$ cat config.mk
export PLATFORM = asap7
export DESIGN_NAME = fetch_unit_flat
export DESIGN_NICKNAME = d
export VERILOG_FILES = /design/src/rtl/fetch_pkg.sv /design/src/rtl/program_memory_bus.sv /design/src/rtl/fetch_fifo.sv /design/src/rtl/fetch_unit.sv /design/src/flat_wrapper.sv
export SDC_FILE = /design/constraint.sdc
export NUM_CORES = 1
export LEC_CHECK = 0
export BUFFER_PORTS_ARGS = -buffer_cell BUFx2_ASAP7_75t_R
export CORE_MARGIN = 1
export CORE_UTILIZATION = 65
export CORNER = TC
export CTS_CLUSTER_DIAMETER = 10
export CTS_CLUSTER_SIZE = 16
export DETAILED_ROUTE_END_ITERATION = 16
export GPL_TIMING_DRIVEN = 0
export PLACE_DENSITY = 0.95
export SLEW_MARGIN = 5
export SYNTH_ARGS = -nofsm -noshare
export SYNTH_HDL_FRONTEND = slang
export SYNTH_HIERARCHICAL = 1
export SYNTH_MINIMUM_KEEP_SIZE = 0
export SYNTH_SLANG_ARGS = --single-unit
$ cat constraint.sdc
# times in ps, capacitances in fF
create_clock -name clk_in -period 860 [get_ports clk_in]
set_input_delay 86 -clock clk_in [delete_from_list [all_inputs] [get_ports clk_in]]
set_output_delay 86 -clock clk_in [all_outputs]
set_load 0.5 [all_outputs]
$ cat src/rtl/fetch_pkg.sv
// Shared types and constants for the instruction fetch unit.
package fetch_pkg;

  localparam int unsigned MEM_LATENCY      = 2;
  localparam logic [31:0] DEFAULT_RESET_PC = 32'h0000_0000;

  typedef struct packed {
    logic [31:0] pc;
    logic [31:0] instr;
  } fetch_entry_t;

  typedef struct packed {
    logic        valid;
    logic        epoch;
    logic [31:0] pc;
  } inflight_t;

endpackage

$ cat src/rtl/program_memory_bus.sv
// Program memory read port: word address out, instruction back a fixed latency later.
interface program_memory_bus;

  logic [31:0] addr;
  logic        read_request;
  logic [31:0] instr;
  logic        data_valid;

  modport CONSUMER (output addr, read_request, input instr, data_valid);
  modport PROVIDER (input addr, read_request, output instr, data_valid);

endinterface

$ cat src/rtl/fetch_fifo.sv
// Synchronous first-word-fall-through buffer for fetched instructions.
module fetch_fifo
  import fetch_pkg::*;
#(
  parameter int unsigned DEPTH = 4,
  parameter type entry_t = fetch_entry_t
) (
  input  logic                           clk_in,
  input  logic                           rst_n_in,
  input  logic                           flush,
  input  logic                           push,
  input  entry_t                         push_data,
  input  logic                           pop,
  output entry_t                         head,
  output logic [$clog2(DEPTH + 1)-1:0]   count
);

  localparam int unsigned PW = $clog2(DEPTH);
  localparam int unsigned CW = $clog2(DEPTH + 1);

  entry_t        mem [DEPTH];
  logic [PW-1:0] rd_ptr;
  logic [PW-1:0] wr_ptr;
  logic          do_push;
  logic          do_pop;

  function automatic logic [PW-1:0] next_ptr(input logic [PW-1:0] p);
    return (p == PW'(DEPTH - 1)) ? '0 : p + 1'b1;
  endfunction

  assign do_pop  = pop && (count != '0);
  // A full buffer still accepts a write when the head leaves in the same cycle.
  assign do_push = push && !flush && ((count != CW'(DEPTH)) || do_pop);
  assign head    = (count != '0) ? mem[rd_ptr] : '0;

  always_ff @(posedge clk_in or negedge rst_n_in) begin
    if (!rst_n_in) begin
      rd_ptr <= '0;
      wr_ptr <= '0;
      count  <= '0;
    end else if (flush) begin
      rd_ptr <= '0;
      wr_ptr <= '0;
      count  <= '0;
    end else begin
      if (do_push) wr_ptr <= next_ptr(wr_ptr);
      if (do_pop)  rd_ptr <= next_ptr(rd_ptr);
      case ({do_push, do_pop})
        2'b10:   count <= count + 1'b1;
        2'b01:   count <= count - 1'b1;
        default: count <= count;
      endcase
    end
  end

  always_ff @(posedge clk_in) begin
    if (do_push) mem[wr_ptr] <= push_data;
  end

endmodule

$ cat src/rtl/fetch_unit.sv
// Instruction fetch: credit-limited issue, in-flight epoch tracking, redirect flush.
module fetch_unit
  import fetch_pkg::*;
#(
  parameter logic [31:0] RESET_PC   = DEFAULT_RESET_PC,
  parameter int unsigned FIFO_DEPTH = 4
) (
  input  logic                      clk_in,
  input  logic                      rst_n_in,
  program_memory_bus.CONSUMER       bus,
  input  logic                      redirect_in,
  input  logic [31:0]               redirect_pc_in,
  output logic [31:0]               instr_out,
  output logic [31:0]               pc_out,
  output logic                      valid_out,
  input  logic                      ready_in,
  output logic                      err_out
);

  localparam int unsigned CW = $clog2(FIFO_DEPTH + 1);

  logic [31:0]            pc;
  logic                   epoch;
  logic [MEM_LATENCY-1:0] guard;
  inflight_t              stage [MEM_LATENCY];
  inflight_t              resp;
  logic [5:0]             in_flight;
  logic [5:0]             occupancy;
  logic [CW-1:0]          fifo_count;
  logic                   issue;
  logic                   push;
  logic                   pop;
  logic                   spurious;
  fetch_entry_t           push_entry;
  fetch_entry_t           head_entry;
  logic                   unused_redirect_lsbs;

  assign unused_redirect_lsbs = ^redirect_pc_in[1:0];

  always_comb begin
    in_flight = '0;
    for (int unsigned i = 0; i < MEM_LATENCY; i++) begin
      in_flight = in_flight + 6'(stage[i].valid);
    end
  end

  assign occupancy = in_flight + 6'(fifo_count);
  assign issue     = rst_n_in && !redirect_in && (occupancy < 6'(FIFO_DEPTH));
  assign resp      = stage[MEM_LATENCY-1];

  assign bus.read_request = issue;
  assign bus.addr         = {2'b00, pc[31:2]};

  // guard[0] masks responses to requests abandoned by a reset.
  assign push     = bus.data_valid && !guard[0] && resp.valid && (resp.epoch == epoch) && !redirect_in;
  assign spurious = bus.data_valid && !guard[0] && !resp.valid;
  assign pop      = valid_out && ready_in;

  always_comb begin
    push_entry       = '0;
    push_entry.pc    = resp.pc;
    push_entry.instr = bus.instr;
  end

  always_ff @(posedge clk_in or negedge rst_n_in) begin
    if (!rst_n_in) begin
      pc      <= {RESET_PC[31:2], 2'b00};
      epoch   <= 1'b0;
      guard   <= '1;
      err_out <= 1'b0;
      for (int unsigned i = 0; i < MEM_LATENCY; i++) begin
        stage[i] <= '0;
      end
    end else begin
      guard <= guard >> 1;
      if (spurious) err_out <= 1'b1;
      stage[0] <= '{valid: issue, epoch: epoch, pc: pc};
      for (int unsigned i = 1; i < MEM_LATENCY; i++) begin
        stage[i] <= stage[i-1];
      end
      if (redirect_in) begin
        pc    <= {redirect_pc_in[31:2], 2'b00};
        epoch <= ~epoch;
      end else if (issue) begin
        pc <= pc + 32'd4;
      end
    end
  end

  fetch_fifo #(
    .DEPTH   (FIFO_DEPTH),
    .entry_t (fetch_entry_t)
  ) u_fifo (
    .clk_in    (clk_in),
    .rst_n_in  (rst_n_in),
    .flush     (redirect_in),
    .push      (push),
    .push_data (push_entry),
    .pop       (pop),
    .head      (head_entry),
    .count     (fifo_count)
  );

  assign valid_out = (fifo_count != '0);
  assign instr_out = head_entry.instr;
  assign pc_out    = head_entry.pc;

endmodule

$ cat src/flat_wrapper.sv
// flat-port wrapper written by rule: the top's interface ports become plain ports
module fetch_unit_flat import fetch_pkg::*;
#(
  parameter logic [31:0] RESET_PC   = DEFAULT_RESET_PC,
  parameter int unsigned FIFO_DEPTH = 4
)
  (clk_in, rst_n_in, redirect_in, redirect_pc_in, instr_out, pc_out, valid_out, ready_in, err_out, bus_addr, bus_read_request, bus_instr, bus_data_valid);
  program_memory_bus bus_i ();
  input  logic clk_in;
  input  logic rst_n_in;
  input  logic redirect_in;
  input  logic [31:0] redirect_pc_in;
  output logic [31:0] instr_out;
  output logic [31:0] pc_out;
  output logic valid_out;
  input  logic ready_in;
  output logic err_out;
  output wire logic [$bits(bus_i.addr)-1:0] bus_addr;
  output wire logic [$bits(bus_i.read_request)-1:0] bus_read_request;
  input wire logic [$bits(bus_i.instr)-1:0] bus_instr;
  input wire logic [$bits(bus_i.data_valid)-1:0] bus_data_valid;
  assign bus_addr = bus_i.addr;
  assign bus_read_request = bus_i.read_request;
  assign bus_i.instr = bus_instr;
  assign bus_i.data_valid = bus_data_valid;
  fetch_unit #(.RESET_PC(RESET_PC), .FIFO_DEPTH(FIFO_DEPTH)) u_core (.clk_in(clk_in), .rst_n_in(rst_n_in), .bus(bus_i), .redirect_in(redirect_in), .redirect_pc_in(redirect_pc_in), .instr_out(instr_out), .pc_out(pc_out), .valid_out(valid_out), .ready_in(ready_in), .err_out(err_out));
endmodule
Word-level counts from Yosys, hierarchy flattened
Memories as Yosys holds them, arrays and structs flattened.
Cells that the tools add are included.
{"block": "word_totals", "reg_bits": 111, "latch_bits": 0, "ram_bits": 256, "mem_bits_ro": 0, "output_inout_bits": 99, "wordCells": 62, "mem_count": 1}
{"block": "op_classes", "addsub": 7, "mul": 0, "div_mod_pow": 0, "order_cmp": 1, "n_eq_ne": 6, "n_shift": 0, "muxes": 13, "n_bitwise": 1, "n_reduce_logical": 20}
{"memory": "u_core.u_fifo.mem", "words": 4, "word_bits": 64, "read_ports": 1, "rd_ports_with_merged_regs": 0, "write_ports": 1, "line_no": "fetch_fifo.sv:21", "source": "entry_t mem [DEPTH];"}
{"operator": "32-bit two-way mux", "n": 2}
{"operator": "64-bit two-way mux", "n": 1}
{"operator": "32-bit by 3-bit adder with 32-bit output (second input constant)", "n": 1}
{"operator": "2-bit two-way mux", "n": 6}
{"operator": "1-bit logical AND", "n": 11}
{"operator": "6-bit by 3-bit adder with 6-bit output", "n": 1}
{"operator": "2-bit equality test (second input constant)", "n": 3}
{"operator": "6-bit by 3-bit < comparator with 1-bit output (second input constant)", "n": 1}
{"operator": "3-bit one-hot mux with 2 select lines", "n": 1}
{"operator": "2-bit nonzero test", "n": 3}
{"operator": "3-bit nonzero test", "n": 2}
{"operator": "2-bit by 1-bit adder with 2-bit output (second input constant)", "n": 2}
{"operator": "3-bit by 1-bit adder with 3-bit output (second input constant)", "n": 1}
{"operator": "1-bit zero test", "n": 3}
{"operator": "3-bit two-way mux", "n": 1}
{"operator": "3-bit inequality test (second input constant)", "n": 1}
{"operator": "3-bit by 1-bit subtractor with 3-bit output (second input constant)", "n": 1}
{"operator": "1-bit by 1-bit adder with 2-bit output", "n": 1}
{"operator": "2-bit by 1-bit equality test with 1-bit output (second input constant)", "n": 1}
{"operator": "1-bit two-way mux", "n": 2}
{"operator": "1-bit equality test", "n": 1}
{"operator": "1-bit logical OR", "n": 1}
{"operator": "1-bit inverter", "n": 1}

Longest topological paths before layout
Gate-level depths: netlist (run 1).
{"block": "depth", "ltp_word": 10, "mapped_depth": 11}

Modules after synthesis
The synthesis (run 1) kept the hierarchy.
{"mod": "fetch_fifo", "instances": 1, "cells_per_inst": 1569, "area_each_um2": 191.537, "seq_area_each_um2": 77.303}
{"mod": "fetch_unit", "instances": 1, "cells_per_inst": 380, "area_each_um2": 59.588, "seq_area_each_um2": 37.150}

Worst setup path before layout (run 1)
OpenSTA, ideal clock, no wires.
{"block": "synth_path", "path_type": "input to register", "from": "input port redirect_in", "to": "memory u_core/u_fifo/mem[0][54] (netlist bit)", "setup_time_ps": 17.7, "arrival_time_ps": 362.6, "t_required_ps": 842.3, "setup_slack_ps": 479.6, "cell_stages": 10, "n_path_buf": 4, "cell_sequence": "BUFx2 INVx1 AND5x1 BUFx2 INVx2 AOI211x1 BUFx6f BUFx4f AND4x1 AO21x2"}
{"block": "synth_via", "elab_chain_cells": 6}
{"element": "start: declaration", "line_no": "flat_wrapper.sv:11", "source": "input logic redirect_in;"}
{"element": "1-bit zero test", "line_no": "fetch_unit.sv:55", "source": "assign push = bus.data_valid && !guard[0] && resp.valid && (resp.epoch == epoch) && !redirect_in;"}
{"element": "1-bit logical AND", "line_no": "fetch_unit.sv:55"}
{"element": "named net u_core.push", "line_no": "fetch_unit.sv:31", "source": "logic push;"}
{"element": "1-bit logical AND (2 in series)", "line_no": "fetch_fifo.sv:33", "source": "assign do_push = push && !flush && ((count != CW'(DEPTH)) || do_pop);"}
{"element": "1-bit two-way mux", "line_no": "fetch_fifo.sv:57", "source": "if (do_push) mem[wr_ptr] <= push_data;"}
{"element": "1-bit two-way mux (implied by the code)", "line_no": "fetch_fifo.sv:57"}
{"element": "end: declaration", "line_no": "fetch_fifo.sv:21"}
The timed path passes the listed nets, and every way through them passes these cells.

Worst setup path in the final report (run 1)
{"block": "layout_path", "from": "input port rst_n_in", "to": "output port bus_read_request"}
{"block": "layout_via", "elab_chain_cells": 2}
{"element": "start: declaration", "line_no": "flat_wrapper.sv:10", "source": "input logic rst_n_in;"}
{"element": "1-bit logical AND (2 in series)", "line_no": "fetch_unit.sv:48", "source": "assign issue = rst_n_in && !redirect_in && (occupancy < 6'(FIFO_DEPTH));"}
{"element": "end: declaration", "line_no": "flat_wrapper.sv:19", "source": "output wire logic [$bits(bus_i.read_request)-1:0] bus_read_request;"}
Every way passes these cells.

==> flow_summary.json, run 1 <==
{
  "status": "finished clean",
  "clock_sinks": 361,
  "finalSetupViolCount": 0,
  "diodes": 0,
  "syn-cell-area_um2": 251,
  "syn_avg_cell_area_um2": 0.129,
  "clk_latency_ps": 104,
  "synth-async-reset-ratio_pct": 29.1,
  "power_density_nw_per_um2": 3790,
  "rows": 72,
  "io-pin-count": 168,
  "hp-class": "in2async",
  "worst_setup_path_end_kind": "primary output",
  "synth_top_area_cell": "DFFHQNx1",
  "crit_path_max_incr_delay_ps": 56,
  "gp_congestion": 0.595,
  "worst_setup_path_start_kind": "primary input",
  "syn_inst": 1949,
  "n_fill_cell": 1743,
  "hold_viol_final": 0,
  "fmax_mhz": 1980,
  "wl_per_cell_um": 2.41,
  "critPathBufInv": 7,
  "dieArea_um2": 469,
  "finalNonFillerCells": 2409,
  "pwr-share-comb_pct": 18.0,
  "dp_hpwl_mm": 4.23,
  "synth_top_area_share_pct": 29.7,
  "cts_tree": "done",
  "viasPerCell": 8.02,
  "ys.flop_type": "DFFHQNx1",
  "clkTransAtPathRegs_ps": 21,
  "ant_nets": 0,
  "rsz0062_at_grt": "no",
  "worstPathMaxFanout": 44,
  "crit_type": "in2out",
  "placedCellCount": 2370,
  "min_period_over_period_pct": 58.7,
  "clock_power_share_pct": 25.9,
  "setup_ws_ps": 355,
  "cts_buffers": 26,
  "pre_cts_slack_ps": 384,
  "start_util_pct": 65.9,
  "firstDrtPassIters": 4,
  "crit_top_cell": "BUFx2",
  "grt_max_degree": 45,
  "net-switching-power_uw": 275,
  "synth_cell_types": 41,
  "vias": 19300,
  "cts-root-buf": "BUFx4",
  "finClkSkew_ps": 9.48,
  "die_y_um": 21.7,
  "ys_warn_count": 34,
  "maxCapViolations": 0,
  "swShare_pct": 26.1,
  "critPathRequiredTime_ps": 774,
  "drcViolationCount": 0,
  "grt_pass1_vias": 17800,
  "fp.coreArea_um2": 381,
  "crit_arrival_ps": 419,
  "slew_violations": 0,
  "grt-ovfl-total": 0,
  "port_buffers": 162,
  "worst_pin_slew_ps": 116,
  "hold_slack_ps": 4.45,
  "gr-usage-all-layers_pct": 14.5,
  "worst_ir_drop_vdd_mv": 1.63,
  "nets": 2325,
  "slowest_stage": "OR3x1",
  "grt_pass1_wl_mm": 8.87,
  "totalWireLength_mm": 5.81,
  "power.leakage_nw": 267,
  "p_total_mw": 1.05,
  "synth.area.top_cells": "DFFHQNx1, DFFASRHQNx1, AND4x1, INVx1, AO21x2",
  "ys_ff_latch": 361,
  "pwr-share-seq_pct": 56.1,
  "internal_power_uw": 779,
  "h-tree-depth": 1,
  "area_delta_synth_final_pct": 10.9,
  "max_slew_margin_pct": 63.9,
  "yosysSeqAreaShare_pct": 45.6,
  "critical_path.top_delay_family": "buffers and inverters",
  "clockBufferDepth": 3,
  "period_needed_ps": 505,
  "final.setup.tns_ps": 0,
  "drtIter0Drc": 614,
  "die_x_um": 21.7,
  "final_layout_size_suffix_gt1_share_pct": 37.4,
  "critical_path.cell_chain": "BUFx2 > BUFx3 > BUFx24 > INVx1 > OR3x1 > OR3x1 > INVx2 > BUFx2 > BUFx2"
}
## cell type report
class	count	area [um2]	area share [%]
well taps	144	4.20	1.51
repair buffers	166	12.7	4.57
inverters	376	16.5	5.91
tie cells	116	5.07	1.82
clock inverters	1	0.117	0.0419
plain buffers	185	15.3	5.49
multi-input cells	1024	105	37.6
clock buffers	36	5.42	1.95
flip-flops and latches	361	114	41.1
## power by group through the flow
stage               sequential (mW)  clock (mW)  combinational [mW]
finish                        0.591       0.273               0.190
global route                  0.593       0.286               0.197
CTS                           0.591       0.272               0.187
detailed placement            0.609           0               0.186
global placement              0.607           0               0.181
floorplan                     0.604           0               0.152
## per-layer routing
metal  vias up  routed length, um  track usage, %
M1        7128                  -               -
M2       10100               1780            32.7
M3        1938               2920            31.4
M4         205                926            3.90
M5           2                174            2.53
M6           2                  0          0.0136
M7           -                  2          0.0609
## timing repair
action,CTS,global route
setup buffers,0,0
setup endpoints to repair,0,0
endpoints found under the hold margin,32,0
hold buffers,2,0
gates resized for setup,0,0
## cell usage in the layout (no fill, tap or decap), types with 3 or more instances in the layout
cell	count
AND4x1	199
BUFx8	23
AND3x1	10
OR4x1	77
BUFx6f	17
AO21x2	158
TIEHIx1	105
BUFx3	9
OR5x1	3
BUFx2	322
OA21x2	128
AO21x1	72
AND2x2	14
AO222x2	5
AO32x1	11
TIELOx1	11
XNOR2x2	4
INVx1	374
BUFx4f	10
NOR3x1	4
AND5x1	4
NOR2x1	14
DFFHQNx1	256
OR2x2	7
OR3x1	25
BUFx4	3
DFFASRHQNx1	105
AO221x1	9
OA211x2	131
NAND2x1	132
## cell families after synthesis
family / synth area share [%]
compound gates: 22.4
xor+xnor: 0.383
buf+inv: 12.6
flops: 45.6
other cells: 0.0523
simple gates: 19.0
## state kept, by name, indices dropped and copies added (netlist names)
name	flops
u_core/u_fifo/wr_ptr	2
u_core/resp	2
u_core/epoch	1
u_core/u_fifo/rd_ptr	2
u_core/guard	2
u_core/stage	32
u_core/push_entry	30
u_core/u_fifo/count	3
u_core/err_out	1
u_core/pc	30
u_core/u_fifo/mem	256
## worst paths after layout
path / cells after the start / startpoint / slack (ps) / end
worst min register to register: 1 / u_core/stage[37] / 42 / u_core/push_entry[35]
worst min-delay path: 2 / rst_n_in / 4 / u_core/pc[29]
worst max-delay path: 9 / rst_n_in / 355 / bus_read_request
worst max register to register: 10 / u_core/u_fifo/count[0] / 433 / u_core/u_fifo/mem[3][28]
min in group clk_in: 2 / redirect_pc_in[9] / 6 / u_core/pc[9]
max in group asynchronous: 4 / rst_n_in / 711 / u_core/stage[39]
## through the flow
| stage | utilization (%) | area, um2 |
|---|---|---|
| after global routing | 73.1 | 279 |
| final | 73.1 | 279 |
| after floorplan | - | 256 |
| after CTS | 73.1 | 279 |
| after detailed placement | 71.6 | 273 |
| after global placement | 71.4 | 272 |
## cell usage after synthesis (all sizes together) (5+ instances only)
cell,number
DFFHQN,256
AO21,230
OR3,26
NOR2,14
BUF,185
OA211,131
NAND2,132
DFFASRHQN,105
AO221,9
AND3,10
OA21,128
OR2,7
AND2,14
INV,376
AND4,199
AO32,11
OR4,78
AO222,5
## worst register-to-register path, stage by stage, from the launching register on
cell and delay, ps:
DFFASRHQNx1 80, INVx1 36, OR3x1 41, AND2x2 22, BUFx3 26, NOR2x1 23
AOI211x1 57, AND3x1 40, BUFx4f 29, BUFx4f 33, OA21x2 28
Note: power is estimated with default switching activity, not from simulation.
==> inputs of run 2 (changes only) <==
Settings changed: CORE_UTILIZATION 65 to 54, PLACE_DENSITY 0.95 to 0.89.
Clock period 860 ps to 410 ps, I/O delays scaled along.
==> run 2 against run 1 <==
Non-clock buffer count increased by 100; sequential power is 110% higher; clock skew hardly changed; cell count grew 4.8%; first-iteration DRC count shrank 11%; clock power grew to 3.0 times the previous value; highest routed layer is now M6; critical path depth shrank 2; global-route usage down 1.9 points; via count grew 1.3%.
==> flow_summary.json, run 2 (synthesized netlist as in run 1, its figures left out) <==
{
  "grt_pass1_vias": 17900,
  "critPathRequiredTime_ps": 369,
  "status": "finished clean",
  "vias": 19600,
  "gp_congestion": 0.606,
  "maxCapViolations": 0,
  "rows": 79,
  "totalWireLength_mm": 6.04,
  "hold_viol_final": 0,
  "gr-usage-all-layers_pct": 12.6,
  "clk_latency_ps": 97,
  "cts_buffers": 26,
  "fmax_mhz": 2530,
  "pwr-share-comb_pct": 16.8,
  "reg_top3": "u_core/u_fifo/mem (256), u_core/stage (32)",
  "h-tree-depth": 1,
  "wl_per_cell_um": 2.39,
  "ant_nets": 0,
  "hp-class": "in2reg",
  "cts_tree": "done",
  "grt_max_degree": 46,
  "fin_area_um2": 290,
  "finalNonFillerCells": 2524,
  "pwr-share-seq_pct": 50.5,
  "clockBufferDepth": 3,
  "placedCellCount": 2384,
  "seq_area_um2": 114,
  "fp.coreArea_um2": 458,
  "final_cell_mix": "BUFx2, INVx1, DFFHQNx1",
  "crit_type": "reg2out",
  "largest_reg_flops": 256,
  "wl_m2_mm": 2.01,
  "min_period_over_period_pct": 96.5,
  "start_util_pct": 54.8,
  "max_slew_margin_pct": 70.6,
  "rsz0062_at_grt": "no",
  "worst_setup_path_start_kind": "flip-flop",
  "grt_pass1_wl_mm": 9.27,
  "final_layout_size_suffix_gt1_share_pct": 40.1,
  "largest-register": "u_core/u_fifo/mem",
  "area_delta_synth_final_pct": 15.6,
  "finClkSkew_ps": 9.44,
  "die_x_um": 23.6,
  "dp_hpwl_mm": 4.25,
  "drcViolationCount": 0,
  "cts-root-buf": "BUFx8",
  "clkTransAtPathRegs_ps": 15,
  "multi_input_area_um2": 105,
  "nets": 2425,
  "internal_power_mw": 1.84,
  "diodes": 0,
  "finalSetupViolCount": 0,
  "dieArea_um2": 555,
  "grt-ovfl-total": 0,
  "clock_sinks": 361,
  "power_density_nw_per_um2": 8530,
  "final.setup.tns_ps": 0,
  "worst_ir_drop_vdd_mv": 6.48,
  "worstPathMaxFanout": 10,
  "clock_power_share_pct": 32.7,
  "viasPerCell": 7.76,
  "period_needed_ps": 396,
  "port_buffers": 162,
  "worst_pin_slew_ps": 94.1,
  "worst_setup_path_end_kind": "primary output",
  "io-pin-count": 168,
  "power.leakage_nw": 282,
  "swShare_pct": 25.5,
  "n_fill_cell": 2112,
  "crit_arrival_ps": 355,
  "wl_m4_um": 821,
  "net-switching-power_uw": 632,
  "die_y_um": 23.6,
  "wl_m3_mm": 3.02,
  "drtIter0Drc": 549,
  "slew_violations": 0,
  "final_common_cell": "BUFx2",
  "dpl_cell_area_um2": 273,
  "firstDrtPassIters": 5
}
## run 2: changes by cell type in the layout (fill, tap and decap cells not counted), sizes merged
cell | before | now
BUF | 387 | 487
CKINVDC | 0 | 1
## run 2: path summary, 6_finish.rpt
check / startpoint / to / slack (ps) / cells past startpoint
max in group asynchronous: rst_n_in / u_core/stage[40] / 323 / 6
min: bus_instr[3] / u_core/u_fifo/mem[2][3] / 2 / 4
min reg2reg: u_core/stage[38] / u_core/push_entry[36] / 42 / 1
min in group asynchronous: rst_n_in / u_core/pc[27] / 5 / 5
max: u_core/u_fifo/rd_ptr[0] / pc_out[9] / 14 / 7
max reg2reg: u_core/u_fifo/count[1] / u_core/u_fifo/mem[2][16] / 16 / 11
## run 2: worst max-delay path, stage by stage (launching register included)
cell and delay [ps]:
DFFASRHQNx1 54, BUFx2 26, BUFx3 35, BUFx3 41, NAND2x1 12, OA211x2 38
OA21x2 26, BUFx2 19
## run 2: stage by stage
step / power, mW / setup slack, ps / utilization, % / hold slack [ps]
6_report: 2.48 / 14.3 / 63.3 / 2.33
5_1_grt: 2.53 / 2.09 / 63.3 / 0.0864
4_1_cts: 2.47 / -1.89 / 63.2 / 0.217
3_5_place_dp: 1.67 / 7.86 / 59.6 / 46.9
3_3_place_gp: 1.66 / -93.2 / 59.4 / 46.8
2_1_floorplan: 1.59 / 59.0 / - / 14.3
## run 2: power groups by stage
stage               Clock (mW)  Sequential (mW)  Combinational, mW
floorplan                    0             1.27              0.318
global placement             0             1.27              0.382
detailed placement           0             1.28              0.390
CTS                      0.807             1.25              0.409
global route             0.837             1.25              0.434
finish                   0.810             1.25              0.416
## run 2: timing repair
action,in CTS,in global routing
hold buffers,100,1
cloned,0,0
pin swaps,0,1
endpoints found under the setup margin,61,163
setup buffers,1,1
endpoints found under the hold margin,225,1
resized for setup,5,17
## run 2: area by class of cell
class,count,area share (%)
plain buffers,184,5.35
inverters,376,5.68
flip-flops and latches,361,39.4
clock inverters,2,0.166
well taps,158,1.59
repair buffers,267,6.99
multi-input cells,1024,36.1
clock buffers,36,2.97
tie cells,116,1.75
## run 2: metal layers
layer	share of wire [%]	GRT usage (%)	vias to the layer above
M6	0.033	0	0
M4	14	2.95	180
M7	0	0	-
M3	50	26.6	1791
M1	-	-	7329
M2	33	29.4	10300
M5	3.2	2.64	3
==> inputs of run 3 (changes only) <==
--- a/config.mk
+++ b/config.mk
@@ -15,2 +15,3 @@
 export GPL_TIMING_DRIVEN = 0
+export HOLD_SLACK_MARGIN = 15.0
 export PLACE_DENSITY = 0.89
==> constraint.sdc (replaced) <==
# times in ps, capacitances in fF
create_clock -name clk_in -period 410 [get_ports clk_in]
set_input_delay 20.5 -clock clk_in [delete_from_list [all_inputs] [get_ports clk_in]]
set_output_delay 20.5 -clock clk_in [all_outputs]
set_load 0.5 [all_outputs]
==> run 3 against run 2 <==
Core utilization is 2.3 points higher; critical endpoint is now u_core/u_fifo/mem[3][19]; via count is 5.3% higher; global-route usage is 0.91 points higher; cell count is 5.9% higher; total power is 1.5% higher.
==> flow_summary.json, run 3 (synthesized netlist as in run 1, its figures left out) <==
{
  "cts-root-buf": "BUFx8",
  "final_common_cell": "BUFx2",
  "net-switching-power_uw": 649,
  "max_slew_margin_pct": 71.0,
  "clock_sinks": 361,
  "slew_violations": 0,
  "swShare_pct": 25.8,
  "crit_path_max_incr_delay_ps": 54,
  "hp-class": "in2reg",
  "gr-usage-all-layers_pct": 13.5,
  "finalNonFillerCells": 2672,
  "internal_power_mw": 1.86,
  "finalSetupViolCount": 0,
  "grt_pass1_vias": 19000,
  "finClkSkew_ps": 9.87,
  "vias": 20600,
  "drcViolationCount": 0,
  "h-tree-depth": 1,
  "crit_start": "u_core/u_fifo/count[1]",
  "slowest_stage": "DFFASRHQNx1",
  "critical_path.cell_chain": "BUFx3 > INVx1 > OR3x1 > AND2x2 > BUFx3 > NOR2x1 > AO211x2 > BUFx3 > BUFx2 > OR4x1 > OA21x2",
  "crit_top_cell": "BUFx3",
  "grt_pass1_wl_mm": 9.92,
  "worst_setup_path_end_kind": "flip-flop",
  "worst_pin_slew_ps": 92.9,
  "diodes": 0,
  "drtIter0Drc": 595,
  "r2r_slack_ps": 15,
  "area_delta_synth_final_pct": 19.8,
  "min_period_over_period_pct": 96.3,
  "clockBufferDepth": 3,
  "wl_per_cell_um": 2.42,
  "worst_ir_drop_vdd_mv": 6.11,
  "worst_setup_path_start_kind": "flip-flop",
  "ant_nets": 0,
  "die_y_um": 23.6,
  "firstDrtPassIters": 4,
  "fmax_mhz": 2530,
  "worstPathMaxFanout": 10,
  "final_cell_mix": "BUFx2, INVx1, DFFHQNx1",
  "crit_type": "reg2reg",
  "power.leakage_nw": 292,
  "rows": 79,
  "final_layout_size_suffix_gt1_share_pct": 43.6,
  "viasPerCell": 7.72,
  "clock_power_share_pct": 32.4,
  "status": "finished clean",
  "pwr-share-seq_pct": 49.8,
  "regToRegStartpoint": "u_core/u_fifo/count[1]",
  "io-pin-count": 168,
  "cts_tree": "done",
  "hold_slack_ps": 16.9,
  "crit_path_end": "u_core/u_fifo/mem[3][19]",
  "p_total_mw": 2.51,
  "period_needed_ps": 395,
  "placedCellCount": 2384,
  "cts_buffers": 26,
  "dieArea_um2": 555,
  "reg_top3": "u_core/u_fifo/mem (256), u_core/stage (32)",
  "clkTransAtPathRegs_ps": 16,
  "totalWireLength_mm": 6.46,
  "largest_reg_flops": 256,
  "die_x_um": 23.6,
  "final_util_pct": 65.6,
  "start_util_pct": 54.8,
  "grt-ovfl-total": 0,
  "critPathRequiredTime_ps": 488,
  "power_density_nw_per_um2": 8350,
  "clk_latency_ps": 98,
  "fp.coreArea_um2": 458,
  "maxCapViolations": 0,
  "pwr-share-comb_pct": 17.9,
  "largest-register": "u_core/u_fifo/mem",
  "crit_arrival_ps": 472,
  "r2r-end": "u_core/u_fifo/mem[3][19]",
  "dp_hpwl_mm": 4.25,
  "gp_congestion": 0.606,
  "hold_viol_final": 0,
  "grt_max_degree": 46,
  "reg2reg_depth": 11,
  "nets": 2573,
  "rsz0062_at_grt": "no",
  "port_buffers": 162
}
[run 3: changes by cell type in the layout (fill, tap and decap cells not counted), sizes merged]
cell,delta
BUF,+148
[run 3: power groups by stage]
| stage | logic, mW | registers [mW] | clock network [mW] |
|---|---|---|---|
| 6_report | 0.449 | 1.25 | 0.813 |
| 5_1_grt | 0.466 | 1.25 | 0.838 |
| 4_1_cts | 0.437 | 1.25 | 0.807 |
| 3_5_place_dp | 0.390 | 1.28 | 0 |
| 3_3_place_gp | 0.382 | 1.27 | 0 |
| 2_1_floorplan | 0.318 | 1.27 | 0 |
[run 3: per-layer routing]
layer | GRT usage, % | up-vias | routed length [um] | share of wire, %
M5 | 2.97 | 0 | 223 | 3.5
M1 | - | 7625 | - | -
M7 | 0 | - | 0 | 0
M2 | 30.6 | 10700 | 2060 | 32
M4 | 3.06 | 228 | 896 | 14
M3 | 29.2 | 2038 | 3280 | 51
M6 | 0 | 0 | 0 | 0
[run 3: per-stage QoR]
stage          setup WS (ps)  setup TNS, ps  instance area, um2
2_1_floorplan           59.0              0                 256
3_3_place_gp           -72.7          -1849                 272
5_1_grt                 2.41              0                 301
4_1_cts                 3.65              0                 301
6_report                15.2              0                 301
3_5_place_dp            7.86              0                 273
[run 3: worst min path at each step]
stage | start | end | slack [ps] | depth (start not counted)
2_1_floorplan | rst_n_in | u_core/guard[0] | -6 | 0
3_3_place_gp | redirect_in | u_core/u_fifo/count[1] | 45 | 2
3_5_place_dp | rst_n_in | u_core/stage[66] | 29 | 1
4_1_cts | bus_instr[5] | u_core/u_fifo/mem[0][5] | 15 | 6
5_1_grt | bus_instr[28] | u_core/u_fifo/mem[2][28] | 15 | 6
6_report | bus_instr[24] | u_core/u_fifo/mem[2][24] | 17 | 6
[run 3: area by class of cell]
cell class	instances	area [um2]
fillers	2044	158
flip-flops and latches	361	114
multi-input cells	1024	105
repair buffers	415	31.1
inverters	376	16.5
plain buffers	184	15.2
clock buffers	36	8.63
tie cells	116	5.07
well taps	158	4.61
clock inverters	2	0.481
[run 3: worst max-delay path, delay by kind of cell (launching register included)]
| family | cells | cell delay [ps] |
|---|---|---|
| DFF | 1 | 54 |
| buffers and inverters | 5 | 148 |
| AOI/OAI and AO/OA | 2 | 60 |
| and+or+nand+nor | 4 | 109 |
[run 3: what timing repair did]
action                                  in CTS  in global routing
hold buffers                               247                  2
endpoints found under the setup margin      32                166
setup buffers                                1                  1
pin swaps                                    0                  1
hold endpoints to repair                   234                  2
gates resized for setup                      1                  0
